`src/rtl/lv_hv_adc_shadow_bank.sv`:
```
// LV-side multi-channel shadow bank for HV ADC samples received over OWT.
// Define LV_HV_SHADOW_STALE_CHK_EN to build per-channel age counters and o_adc_stale.
module lv_hv_adc_shadow_bank #(
  parameter int CH_NUM = 4,
  parameter int ADC_DW = 10,
  parameter int OWT_CMD_BIT_NUM = 8,
  parameter int OWT_ADCD_BIT_NUM = 20,
  parameter logic [OWT_CMD_BIT_NUM-2:0] BASE_ADDR = 7'h1F,
  parameter logic [ADC_DW-1:0] DEFAULT_VAL = '0,
  parameter int STALE_CYC = 16,
  parameter int ERR_CW = 8
) (
  input  logic                          i_clk,
  input  logic                          i_rst,
  input  logic                          i_owt_rx_ack,
  input  logic [OWT_CMD_BIT_NUM-1:0]    i_owt_rx_cmd,
  input  logic [OWT_ADCD_BIT_NUM-1:0]   i_owt_rx_data,
  input  logic                          i_owt_rx_status,
  input  logic                          i_clr,
  output logic [CH_NUM*ADC_DW-1:0]      o_adc_data,
  output logic [CH_NUM-1:0]             o_adc_vld,
  output logic [CH_NUM-1:0]             o_adc_upd,
  output logic [CH_NUM-1:0]             o_adc_stale,
  output logic [ERR_CW-1:0]             o_err_cnt
);

  localparam int PACK = OWT_ADCD_BIT_NUM / ADC_DW;
  localparam int FRM_NUM = (CH_NUM + PACK - 1) / PACK;
  localparam int AW = OWT_CMD_BIT_NUM - 1;

  logic                       wen;
  logic                       frm_ok;
  logic [AW-1:0]              frm_idx;
  logic [CH_NUM-1:0]          wr_ch;

  logic [CH_NUM*ADC_DW-1:0]   data_d, data_q;
  logic [CH_NUM-1:0]          vld_d, vld_q;
  logic [CH_NUM-1:0]          upd_d, upd_q;
  logic [ERR_CW-1:0]          err_d, err_q;

  always_comb begin
    wen     = i_owt_rx_ack & ~i_owt_rx_status
            & i_owt_rx_cmd[OWT_CMD_BIT_NUM-1];
    frm_idx = i_owt_rx_cmd[AW-1:0] - BASE_ADDR;
    frm_ok  = wen && (frm_idx < AW'(FRM_NUM));
    wr_ch   = '0;
    for (int k = 0; k < CH_NUM; k++) begin
      wr_ch[k] = frm_ok && (frm_idx == AW'(k / PACK));
    end
  end

  // Write beats clear per channel; unwritten channels fall back to default.
  always_comb begin
    data_d = data_q;
    vld_d  = vld_q;
    upd_d  = '0;
    if (i_clr) begin
      data_d = {CH_NUM{DEFAULT_VAL}};
      vld_d  = '0;
    end
    for (int k = 0; k < CH_NUM; k++) begin
      if (wr_ch[k]) begin
        data_d[k*ADC_DW +: ADC_DW] =
          i_owt_rx_data[(k % PACK)*ADC_DW +: ADC_DW];
        vld_d[k] = 1'b1;
        upd_d[k] = 1'b1;
      end
    end
  end

  always_comb begin
    err_d = err_q;
    if (i_clr) begin
      err_d = '0;
    end else if (i_owt_rx_ack && i_owt_rx_status && !(&err_q)) begin
      err_d = err_q + 1'b1;
    end
  end

  always_ff @(posedge i_clk or posedge i_rst) begin
    if (i_rst) begin
      data_q <= {CH_NUM{DEFAULT_VAL}};
      vld_q  <= '0;
      upd_q  <= '0;
      err_q  <= '0;
    end else begin
      data_q <= data_d;
      vld_q  <= vld_d;
      upd_q  <= upd_d;
      err_q  <= err_d;
    end
  end

`ifdef LV_HV_SHADOW_STALE_CHK_EN
  localparam int AGE_W = $clog2(STALE_CYC + 1);
  localparam logic [AGE_W-1:0] AGE_MAX = AGE_W'(STALE_CYC);

  logic [CH_NUM-1:0][AGE_W-1:0] age_d, age_q;
  logic [CH_NUM-1:0]            stale_d, stale_q;

  always_comb begin
    age_d   = age_q;
    stale_d = '0;
    for (int k = 0; k < CH_NUM; k++) begin
      if (wr_ch[k] || i_clr || !vld_q[k]) begin
        age_d[k] = '0;
      end else if (age_q[k] != AGE_MAX) begin
        age_d[k] = age_q[k] + 1'b1;
      end
      stale_d[k] = vld_d[k] && (age_d[k] == AGE_MAX);
    end
  end

  always_ff @(posedge i_clk or posedge i_rst) begin
    if (i_rst) begin
      age_q   <= '0;
      stale_q <= '0;
    end else begin
      age_q   <= age_d;
      stale_q <= stale_d;
    end
  end

  assign o_adc_stale = stale_q;
`else
  assign o_adc_stale = '0;
`endif

  assign o_adc_data = data_q;
  assign o_adc_vld  = vld_q;
  assign o_adc_upd  = upd_q;
  assign o_err_cnt  = err_q;

endmodule

```
`config.mk`:
```
export PLATFORM = asap7
export DESIGN_NAME = lv_hv_adc_shadow_bank
export DESIGN_NICKNAME = d
export VERILOG_FILES = /design/src/rtl/lv_hv_adc_shadow_bank.sv
export SDC_FILE = /design/constraint.sdc
export NUM_CORES = 1
export LEC_CHECK = 0
export BUFFER_PORTS_ARGS = -buffer_cell BUFx2_ASAP7_75t_R
export CAP_MARGIN = 20
export CORE_MARGIN = 1
export CORE_UTILIZATION = 53
export CORNER = WC
export DETAILED_ROUTE_END_ITERATION = 16
export GPL_TIMING_DRIVEN = 0
export PLACE_DENSITY = 0.81
export SLEW_MARGIN = 20
export SYNTH_ARGS = -nofsm -noshare
export SYNTH_HDL_FRONTEND = slang
export SYNTH_SLANG_ARGS = --single-unit
```
`constraint.sdc`:
```
# times in ps, capacitances in fF
create_clock -name i_clk -period 480 [get_ports i_clk]
set_input_delay 72 -clock i_clk [delete_from_list [all_inputs] [get_ports i_clk]]
set_output_delay 72 -clock i_clk [all_outputs]
set_load 1 [all_outputs]
```
# ---- Word level (Yosys, flattened, before mapping)
# Cells that the tools add are included.
dict set report classes {
  n_addsub 2
  order_cmp 1
  eq_ne 1
  n_mux 14
  n_bitwise 3
  reduce_logical 11
}
# op count
set op_table {}
lappend op_table {{10-bit 2-to-1 mux} 4}
lappend op_table {{40-bit 2-to-1 mux} 1}
lappend op_table {{8-bit 2-to-1 mux} 2}
lappend op_table {{8-bit by 1-bit adder with 8-bit output, second input constant} 1}
lappend op_table {{8-bit AND reduction} 1}
lappend op_table {{7-bit by 1-bit equality test with 1-bit output, second input constant} 1}
lappend op_table {{7-bit zero test} 1}
lappend op_table {{7-bit by 2-bit less-than comparator with 1-bit output, second input constant} 1}
lappend op_table {{7-bit by 5-bit subtractor with 7-bit output, second input constant} 1}
lappend op_table {{1-bit 2-to-1 mux} 6}
lappend op_table {{2-bit nonzero test} 3}
lappend op_table {{1-bit logical AND} 5}
lappend op_table {{4-bit 2-to-1 mux} 1}
lappend op_table {{1-bit bitwise AND} 2}
lappend op_table {{1-bit zero test} 1}
lappend op_table {{1-bit inverter} 1}
dict set report word_totals {
  reg_bits 55
  inputBits 33
  output_inout_bits 60
  wordCells 38
}

# ---- Longest topological paths before layout
# Gate-level depths: netlist (run 1).
dict set report logic_depth {
  depth_word 6
  depth_mapped 5
  mapped_depth_nobuf 4
}

# ---- Least setup slack after synthesis (run 1)
# OpenSTA, ideal clock, no wires.
dict set report synth_timing {
  path_kind {register to register}
  from {register err_q[0] (netlist: o_err_cnt[0])}
  to {register err_q[2] (netlist: o_err_cnt[2])}
  setup_time_ps 10.6
  arrival_time_ps 359.7
  setup_slack_ps 109.8
  path_stages_with_launch 6
  cell_sequence {DFFASRHQNx1 > OR4x2 > OA211x2 > AO21x1 > OA211x2 > BUFx6f}
}
dict set report synth_between {
  elab_chain_len 4
}
# element line_no
set synth_lines {}
lappend synth_lines {{from (decl)} 39} ;# logic [ERR_CW-1:0] err_d, err_q;
lappend synth_lines {{from (signal assigned)} 90} ;# err_q <= err_d;
lappend synth_lines {{parallel branches: the longest is 4 deep, another holds 8-bit by 1-bit adder with 8-bit output} -}
# Several ways; the timed one is not identified. The select of a mux whose other input is x is not followed.
# A chain may end at the register's enable or synchronous reset.

# ---- Final worst setup path (run 1)
dict set report layout_timing {
  from {register err_q[1] (netlist: o_err_cnt[1])}
  to {register err_q[5] (netlist: o_err_cnt[5])}
}
# Same word-level chain as after synthesis.

==> results of run 1 <==
## registers in the layout, summed over array words and instances, names as in the netlist
name / flops
o_adc_data: 40
o_adc_upd: 2
o_adc_vld: 2
o_err_cnt: 8
## metal layers
layer  vias up  share of wire [%]  GRT usage, %
M7           -                  0             0
M6           0                  0             0
M5           0                5.7         3.761
M4          55                 13         3.614
M3         260                 48         19.12
M2        1696                 33         21.41
M1        1195                  -             -
## cell families after synthesis
group           synth area share (%)
other cells                   0.2253
compound gates                 19.38
flops                          50.77
xor+xnor                      0.4131
simple gates                   16.90
buf+inv                        12.32
## area by class of cell
type	instances	area [um^2]
flip-flops and latches	52	19.71
fillers	386	19.55
multi-input cells	141	14.24
repair buffers	103	7.888
inverters	59	2.610
tie cells	56	2.449
plain buffers	29	2.202
well taps	62	1.808
clock buffers	8	0.9477
## worst max path at each step
stage	start	depth (start not counted)	endpoint	slack [ps]
final	o_err_cnt[1]	5	o_err_cnt[5]	89
after global routing	o_err_cnt[1]	5	o_err_cnt[5]	80
after CTS	o_err_cnt[0]	5	o_err_cnt[5]	92
after detailed placement	o_err_cnt[0]	5	o_err_cnt[2]	95
after global placement	i_rst	2	o_adc_data[36]	81
after floorplan	o_err_cnt[0]	5	o_err_cnt[2]	110
## placed cells by master, fill, tap and decap left out
cell type / count
NAND3x1: 1
AND3x1: 3
OR4x1: 22
BUFx2: 133
BUFx10: 3
OA21x2: 22
BUFx8: 1
NOR2x1: 22
BUFx6f: 1
NAND2x1: 2
BUFx3: 1
AND5x1: 1
TIEHIx1: 52
XNOR2x2: 1
OR3x1: 6
AO21x1: 23
AOI21x1: 2
AND2x2: 2
BUFx16f: 1
INVx1: 58
OR4x2: 2
DFFASRHQNx1: 52
OA211x2: 23
INVx3: 1
AND4x1: 3
TIELOx1: 4
NOR3x1: 2
OR2x4: 1
OAI21x1: 3
## worst register-to-register path: cells and delay by family, from the launching register on
kind / cells / stage delay, ps
and+or+nand+nor: 2 / 137
DFF: 1 / 126
AOI/OAI and AO/OA: 2 / 86
buffers and inverters: 1 / 26
## power by group
group | internal [mW] | leakage [nW] | switching (mW)
Combinational | 0.00770 | 518 | 0.0126
Sequential | 0.0545 | 93.4 | 0.000397
Clock | 0.0276 | 16.5 | 0.0310
==> results.cfg, run 1 <==
[synth]
synthMostInstantiatedCell = INVx1
yosys_warnings = 1
synth_top_cells_by_area = DFFASRHQNx1 (51%), OA211x2 (6.9%), INVx1 (6.6%), OA21x2 (5.8%), OR4x1 (5.8%)
synth_common_cells = INVx1 (59), DFFASRHQNx1 (52), BUFx2 (27), AO21x1 (23), OA211x2 (23)
yosysTopAreaCell = DFFASRHQNx1
netlist_area_um2 = 38.83
synth_top_area_share_pct = 50.77
yosysSeqAreaShare_pct = 50.77
synth_cell_types = 25
syn_inst = 283
ys.flop_type = DFFASRHQNx1
syn_area_per_cell_um2 = 0.1372
async_flop_share_pct = 100.0
ys_ff_latch = 52

[global_route]
overflow = 0
grt_pass1_vias = 3012
grt_pass1_wl_um = 1395
track_usage_pct = 9.748
grt_max_degree = 26

[timing]
finalHoldViolCount = 0
post-route-period-util_pct = 81.55
tns_ps = 0
layout_min_cycle_time_ps = 391.4
grt_setup_unrepaired = no
fmax_mhz = 2555
finalSetupViolations = 0
setup_ws_ps = 88.55
fin_skew_ps = 0.8228
slew_viol_final = 0
tightest_slew_ps = 95.91
relSlewSlack_pct = 70.03
hold_ws_ps = 4.115

[place]
io_buffer_count = 87
post-place-cells = 488
placed_cell_area_um2 = 49.89
pre_cts_ws_ps = 94.76
gp_congestion = 0.5469
dp_hpwl_um = 671.5

[cts]
cts_made_buffers = 5
ctsHoldBuffers = 1
cts_max_level = 2
root_buffer = BUFx2
tritoncts = done
clock_latency_ps = 85
clk_pin_slew_worst_paths_ps = 72
cts_resized = 0
post-cts-setup-buffers = 0
clk_path_buf_depth = 2
clock-sinks = 52

[routing]
drtPass1Iterations = 4
via_count = 3206
ant_nets = 0
wl_m2_um = 299
drtIter0Drc = 73
vias_per_cell = 6.286
wl_per_cell_um = 1.765
drcViolationCount = 0
wl_m3_um = 428
routed_wl_um = 900
m4_length_um = 121

[worst_setup_path]
worst-r2r-cell-count = 5
r2r-start = o_err_cnt[1]
critical_path.top_delay_family = simple AND/OR/NAND/NOR gates
cp.arrival_ps = 460
cpMaxStageDelayCell = DFFASRHQNx1
cp.required_ps = 548
slowest_delay_ps = 126
cp.buffers_inverters = 1
critPathMaxFanout = 6
cp-end-kind = flip-flop
cp-start-kind = flip-flop
r2r_slack_ps = 89
criticalPathCategory = reg -> reg
rr_endpoint = o_err_cnt[5]
path_cells = OR4x2, OAI21x1, OR3x1, OA211x2, BUFx2

[power]
ir_drop_mv = 1.280
total_leakage_power_nw = 627.5
power_mw = 0.1345
power_density_mw_per_mm2 = 2594

[worst_hold_path]
whs_endpoint = o_adc_data[2]
worstHoldStart = i_owt_rx_data[2]
min_path_cells = 2
worstHoldPathType = in -> reg

[floorplan]
core.rowCount = 31
dieArea_um2 = 111.5
die_h_um = 10.56
die_w_um = 10.56
core_um2 = 71.41
io_pins = 93
start_util_pct = 54.37

[run_status]
status = completed

[layout]
nets = 480
final_area_um2 = 51.86
antenna_cells = 0
drive_above_1_share_pct = 42.86
fin_cells = 510
area_growth_pct = 33.57
final_core_util_pct = 72.62

[run]
max_cap_violations = 0
No activity file was read; power rests on OpenSTA's default activity.
==> run 2: changes to the inputs <==
--- a/config.mk
+++ b/config.mk
@@ -5,14 +5,15 @@
 export SDC_FILE = /design/constraint.sdc
 export NUM_CORES = 1
 export LEC_CHECK = 0
+export ABC_AREA = 1
 export BUFFER_PORTS_ARGS = -buffer_cell BUFx2_ASAP7_75t_R
 export CAP_MARGIN = 20
 export CORE_MARGIN = 1
-export CORE_UTILIZATION = 53
+export CORE_UTILIZATION = 48
 export CORNER = WC
 export DETAILED_ROUTE_END_ITERATION = 16
 export GPL_TIMING_DRIVEN = 0
-export PLACE_DENSITY = 0.81
+export PLACE_DENSITY = 0.77
 export SLEW_MARGIN = 20
 export SYNTH_ARGS = -nofsm -noshare
 export SYNTH_HDL_FRONTEND = slang
==> constraint.sdc (replaced) <==
# times in ps, capacitances in fF
create_clock -name i_clk -period 320 [get_ports i_clk]
set_input_delay 48 -clock i_clk [delete_from_list [all_inputs] [get_ports i_clk]]
set_output_delay 48 -clock i_clk [all_outputs]
set_load 1 [all_outputs]
==> run 2 against run 1 <==
Compared with the run above:
- the flow now finishes with violations (setup timing)
- via count down 6.0%
- worst hold slack better by 4.3 ps
- maximum frequency up 14%
- worst setup slack worse by 110 ps
- synthesized area up 9.4%
- global-route usage down 1.9 points
- final area up 14%
- largest power group unchanged
==> results.cfg, run 2 <==
[run_status]
status = complete, but fails checks
violations = setup timing

[cts]
cts_made_buffers = 5
clock-sinks = 52
cts_max_level = 2
tritoncts = done
clk_path_buf_depth = 2
clk_pin_slew_worst_paths_ps = 74
root_buffer = BUFx2
clock_latency_ps = 87

[global_route]
grt_max_degree = 26
use_m2_pct = 16.92
busiest_layer = M2
track_usage_pct = 7.819
overflow = 0
grt_pass1_wl_um = 1363
grt_use_m4_pct = 2.585
grt_pass1_vias = 2972
use_m3_pct = 15.52

[synth]
synthMostInstantiatedCell = INVx1
ys_ff_latch = 52
synth-compound-area-share_pct = 16.95
synthAdderAreaFrac_pct = 0
synth_cell_types = 20
ys.flop_type = DFFASRHQNx1
synth_top_area_share_pct = 46.40
yosys.area_share.simple_pct = 24.64
yosys_warnings = 1
syn_inst = 282
yosysTopAreaCell = DFFASRHQNx1
netlist_area_um2 = 42.49
synth_top_cells_by_area = DFFASRHQNx1 (46%), NAND3x1 (15%), OAI21x1 (14%), INVx1 (6.2%), NAND2x1 (2.7%)
synth_common_cells = INVx1 (60), DFFASRHQNx1 (52), OAI21x1 (50), NAND3x1 (41), NAND2x1 (13)
yosys.area_share.xor_xnor_pct = 0.7550
syn_area_per_cell_um2 = 0.1507
yosysSeqAreaShare_pct = 46.40
async_flop_share_pct = 100.0
synth_comb_area_leader = simple AND/OR/NAND/NOR gates

[routing]
routed_wl_um = 809
drtIter0Drc = 38
m4_length_um = 66
wl_m2_um = 294
vias_per_cell = 5.492
wl_per_cell_um = 1.474
drtPass1Iterations = 2
drcViolationCount = 0
wl_m3_um = 396
via_count = 3015
ant_nets = 0

[place]
io_buffer_count = 87
placed_cell_area_um2 = 53.73
gp_congestion = 0.5581
dp_hpwl_um = 625.6

[timing]
tns_ps = -165.2
finalSetupViolations = 12
layout_min_cycle_time_ps = 342.4
grt_setup_unrepaired = yes
post-route-period-util_pct = 107.0
fin_skew_ps = 8.663
tightest_slew_ps = 81.55
finalHoldViolCount = 0
relSlewSlack_pct = 74.52
fmax_mhz = 2921
slew_viol_final = 0
setup_ws_ps = -22.38

[worst_setup_path]
cp.required_ps = 382
criticalPathCategory = reg -> reg
cpMaxStageDelayCell = DFFASRHQNx1
cp-start-kind = flip-flop
cp.arrival_ps = 404
slowest_delay_ps = 108
path_cells = NOR2x1, NAND2x2, NOR3x1, AOI21x1, BUFx3, NAND2x1, OAI21x1
critPathMaxFanout = 3
cp-end-kind = flip-flop

[power]
power_density_mw_per_mm2 = 3515
total_leakage_power_nw = 707.2
ir_drop_mv = 1.765

[layout]
nets = 513
mostFrequentLayoutCell = BUFx2
layout_common_cells = BUFx2 (132), DFFASRHQNx1 (52), TIEHIx1 (52)
final_area_um2 = 58.92
antenna_cells = 0
area_growth_pct = 38.68
drive_above_1_share_pct = 40.96
largest_reg_flops = 40
fillCellCount = 464

[floorplan]
core.rowCount = 34
dieArea_um2 = 130.1
die_w_um = 11.41
io_pins = 93
core_um2 = 85.76
start_util_pct = 49.54
die_h_um = 11.41

[run]
max_cap_violations = 0

[worst_hold_path]
worstHoldPathType = in -> async
[run 2: critical path: cells and delay by family, from the launching register on]
kind                   cells  cell delay (ps)
flip-flops                 1              108
AND/OR/NAND/NOR            4              119
AO/OA/AOI/OAI              2               48
buffers and inverters      1               41
[run 2: path summary, 6_finish.rpt]
kind,start,end,slack [ps],cells past startpoint
worst min-delay path,i_rst,o_adc_data[3],8,4
worst max register to register,o_err_cnt[3],o_err_cnt[6],-22,7
max in group asynchronous,i_rst,o_adc_data[19],229,5
worst max-delay path,o_err_cnt[3],o_err_cnt[6],-22,7
min in group i_clk,i_owt_rx_data[15],o_adc_data[15],12,4
worst min register to register,o_adc_data[18],o_adc_data[18],78,1
[run 2: stage by stage]
stage	worst slack, ps	hold slack, ps	total power, mW	utilization [%]	cells
6_report	-22.38	8.437	0.2071	68.70	549
5_1_grt	-33.07	4.741	0.2146	68.70	549
4_1_cts	-18.57	2.676	0.2081	67.92	544
3_5_place_dp	-80.22	62.23	0.1194	62.65	493
3_3_place_gp	-77.43	81.72	0.1175	62.00	491
2_1_floorplan	-53.71	61.00	0.1066	-	336
[run 2: what timing repair did]
item	4_1_cts	5_1_grt
hold buffers	23	1
resized for setup	17	11
setup buffers	22	6
pin swaps	10	6
setup endpoints to repair	17	20
hold endpoints to repair	95	2
cloned	0	0
[run 2: kinds of logic after synthesis]
| group | Yosys count |
|---|---|
| simple gates | 80 |
| buf+inv | 83 |
| compound gates | 63 |
| flops | 52 |
| other cells | 2 |
| xor+xnor | 2 |
[run 2: layout make-up]
type                       instances  area [um^2]  share of cell area [%]
inverter                          61        2.858                   4.850
tap                               68        1.983                   3.366
buffer                            18        1.735                   2.945
multi-input combinational        145        18.23                   30.93
sequential                        52        19.71                   33.46
timing repair buffer             141        11.08                   18.81
tie                               56        2.449                   4.157
clock inverter                     1       0.1021                  0.1732
clock buffer                       7       0.7727                   1.312
[run 2: routing by layer]
| layer | share of wire (%) | up-vias |
|---|---|---|
| M7 | 0 | - |
| M6 | 0 | 0 |
| M5 | 6.4 | 0 |
| M4 | 8.2 | 62 |
| M3 | 49 | 170 |
| M2 | 36 | 1577 |
| M1 | - | 1206 |
[run 2: where the power goes]
part	internal [mW]	switching (mW)	total, mW	leakage (nW)
combinational	0.0164	0.0249	0.0419	599
clock	0.0352	0.0479	0.0831	15.0
sequential	0.0815	0.000483	0.0821	93.4
==> run 3: changes to the inputs <==
--- a/config.mk
+++ b/config.mk
@@ -14,7 +14,9 @@
 export DETAILED_ROUTE_END_ITERATION = 16
 export GPL_TIMING_DRIVEN = 0
 export PLACE_DENSITY = 0.77
+export RECOVER_POWER = 50
 export SLEW_MARGIN = 20
 export SYNTH_ARGS = -nofsm -noshare
 export SYNTH_HDL_FRONTEND = slang
 export SYNTH_SLANG_ARGS = --single-unit
+export TNS_END_PERCENT = 10
==> run 3 against run 2 <==
Compared with the run above:
- the run still ends with setup timing unresolved
- sequential power about the same
- combinational power down 6.9%
- sequential share of layout area up 0.70 points
- sequential cell count unchanged
- total power down 8.5%
- register-to-register slack better by 5 ps
- first-iteration DRC count up 120%
- worst setup slack better by 5.5 ps
- core utilization down 1.4 points
- largest cell class unchanged
==> results.cfg, run 3 (synthesis gave the netlist of run 2 again) <==
[run_status]
status = complete, but fails checks
violations = setup timing

[cts]
clk_path_buf_depth = 2
root_buffer = BUFx2
cts_made_buffers = 5
tritoncts = done
clk_pin_slew_worst_paths_ps = 63
cts_max_level = 2
clock-sinks = 52
clock_latency_ps = 82

[worst_setup_path]
path_cells = NOR2x1, INVx2, NOR3x1, AOI21x1, BUFx6f, AOI21x1, NOR2x1
worst-r2r-cell-count = 7
slowest_delay_ps = 118
cp.required_ps = 383
cp-end-kind = flip-flop
cp.arrival_ps = 400
criticalPathCategory = reg -> reg
cp-start-kind = flip-flop
critPathMaxFanout = 5
cpMaxStageDelayCell = DFFASRHQNx1

[routing]
vias_per_cell = 5.461
via_count = 2971
wl_m2_um = 282
drtIter0Drc = 82
drtPass1Iterations = 2
wl_m3_um = 383
wl_per_cell_um = 1.450
drcViolationCount = 0
ant_nets = 0
routed_wl_um = 789
m4_length_um = 74

[layout]
antenna_cells = 0
mostFrequentLayoutCell = BUFx2
layout_common_cells = BUFx2 (131), INVx1 (52), DFFASRHQNx1 (52), TIEHIx1 (52), OAI21x1 (50)
fin_cells = 544
final_core_util_pct = 67.29
largest_reg_flops = 40
nets = 508
area_growth_pct = 35.83
fillCellCount = 469
drive_above_1_share_pct = 39.08

[worst_hold_path]
worstHoldPathType = in -> reg
min_path_cells = 3

[power]
total_leakage_power_nw = 683.9
power_density_mw_per_mm2 = 3284
ir_drop_mv = 1.435

[timing]
grt_setup_unrepaired = yes
slew_viol_final = 0
layout_min_cycle_time_ps = 336.9
post-route-period-util_pct = 105.3
finalSetupViolations = 11
fin_skew_ps = 7.790
finalHoldViolCount = 0
tightest_slew_ps = 240.6
tns_ps = -142.5
relSlewSlack_pct = 24.81
setup_ws_ps = -16.91
fmax_mhz = 2968

[floorplan]
die_h_um = 11.41
die_w_um = 11.41
core_um2 = 85.76
core.rowCount = 34
io_pins = 93
dieArea_um2 = 130.1
start_util_pct = 49.54

[place]
post-place-cells = 493
dp_hpwl_um = 641.6
gp_congestion = 0.5558
io_buffer_count = 87

[global_route]
overflow = 0
grt_max_degree = 20
grt_pass1_vias = 2966
grt_pass1_wl_um = 1354
track_usage_pct = 7.700

[run]
max_cap_violations = 0
run 3: changes by cell type in the layout (fill, tap and decap cells not counted), moves of 2 or more:
cell	change
NAND2x2	-2
NOR2x1	+2
BUFx12f	-2
INVx1	+2
BUFx6f	-2
NOR2x2	-2
NAND2x1	+2
run 3: final cells by class:
cell class	instances	area, um^2	area share, %
sequential	52	19.71	34.16
multi-input combinational	145	17.99	31.18
timing repair buffer	132	10.22	17.71
inverter	61	2.814	4.876
tie	56	2.449	4.245
tap	68	1.983	3.436
buffer	22	1.852	3.209
clock buffer	8	0.6853	1.187
run 3: repair_timing:
action,in CTS,in global routing
setup buffers,18,2
pin swaps,8,11
endpoints found under the setup margin,16,19
resized for setup,13,16
endpoints found under the hold margin,60,0
hold buffers,23,0
run 3: per-layer routing:
metal	track usage (%)	vias to the layer above	part of all wire, %
M6	0	0	0
M7	0	-	0
M1	-	1196	-
M3	15.40	167	49
M5	3.172	0	6.1
M4	2.705	59	9.4
M2	16.51	1549	36
run 3: stage by stage:
step / instance area, um^2 / setup slack [ps] / power, mW / hold slack (ps)
after CTS: 57.63 / -14.72 / 0.1924 / 7.560
after global placement: 53.17 / -78.67 / 0.1175 / 81.41
after floorplan: 44.85 / -54.04 / 0.1066 / 61.00
after global routing: 57.71 / -30.71 / 0.1971 / 5.953
final: 57.71 / -16.91 / 0.1895 / 9.538
after detailed placement: 53.64 / -82.65 / 0.1192 / 75.32
run 3: worst paths after layout:
check                      slack [ps]              to      startpoint
min                                10    o_err_cnt[2]           i_clr
min reg2reg                        80  o_adc_data[35]  o_adc_data[35]
max                               -17    o_err_cnt[3]    o_err_cnt[6]
max in group asynchronous           9  o_adc_data[16]           i_rst
min in group asynchronous          66   o_adc_data[5]           i_rst
max reg2reg                       -17    o_err_cnt[3]    o_err_cnt[6]
run 3: worst max-delay path, delay by kind of cell (launching register included):
family | cells | cell delay, ps
DFF | 1 | 118
and+or+nand+nor | 3 | 86
AOI/OAI and AO/OA | 2 | 49
buffers and inverters | 2 | 62
run 3: where the power goes:
part           internal, mW  leakage, nW  switching, mW
Sequential           0.0815         93.4       0.000480
Combinational        0.0146          581         0.0238
Clock                0.0255         9.90         0.0430
Total                 0.122          684         0.0673
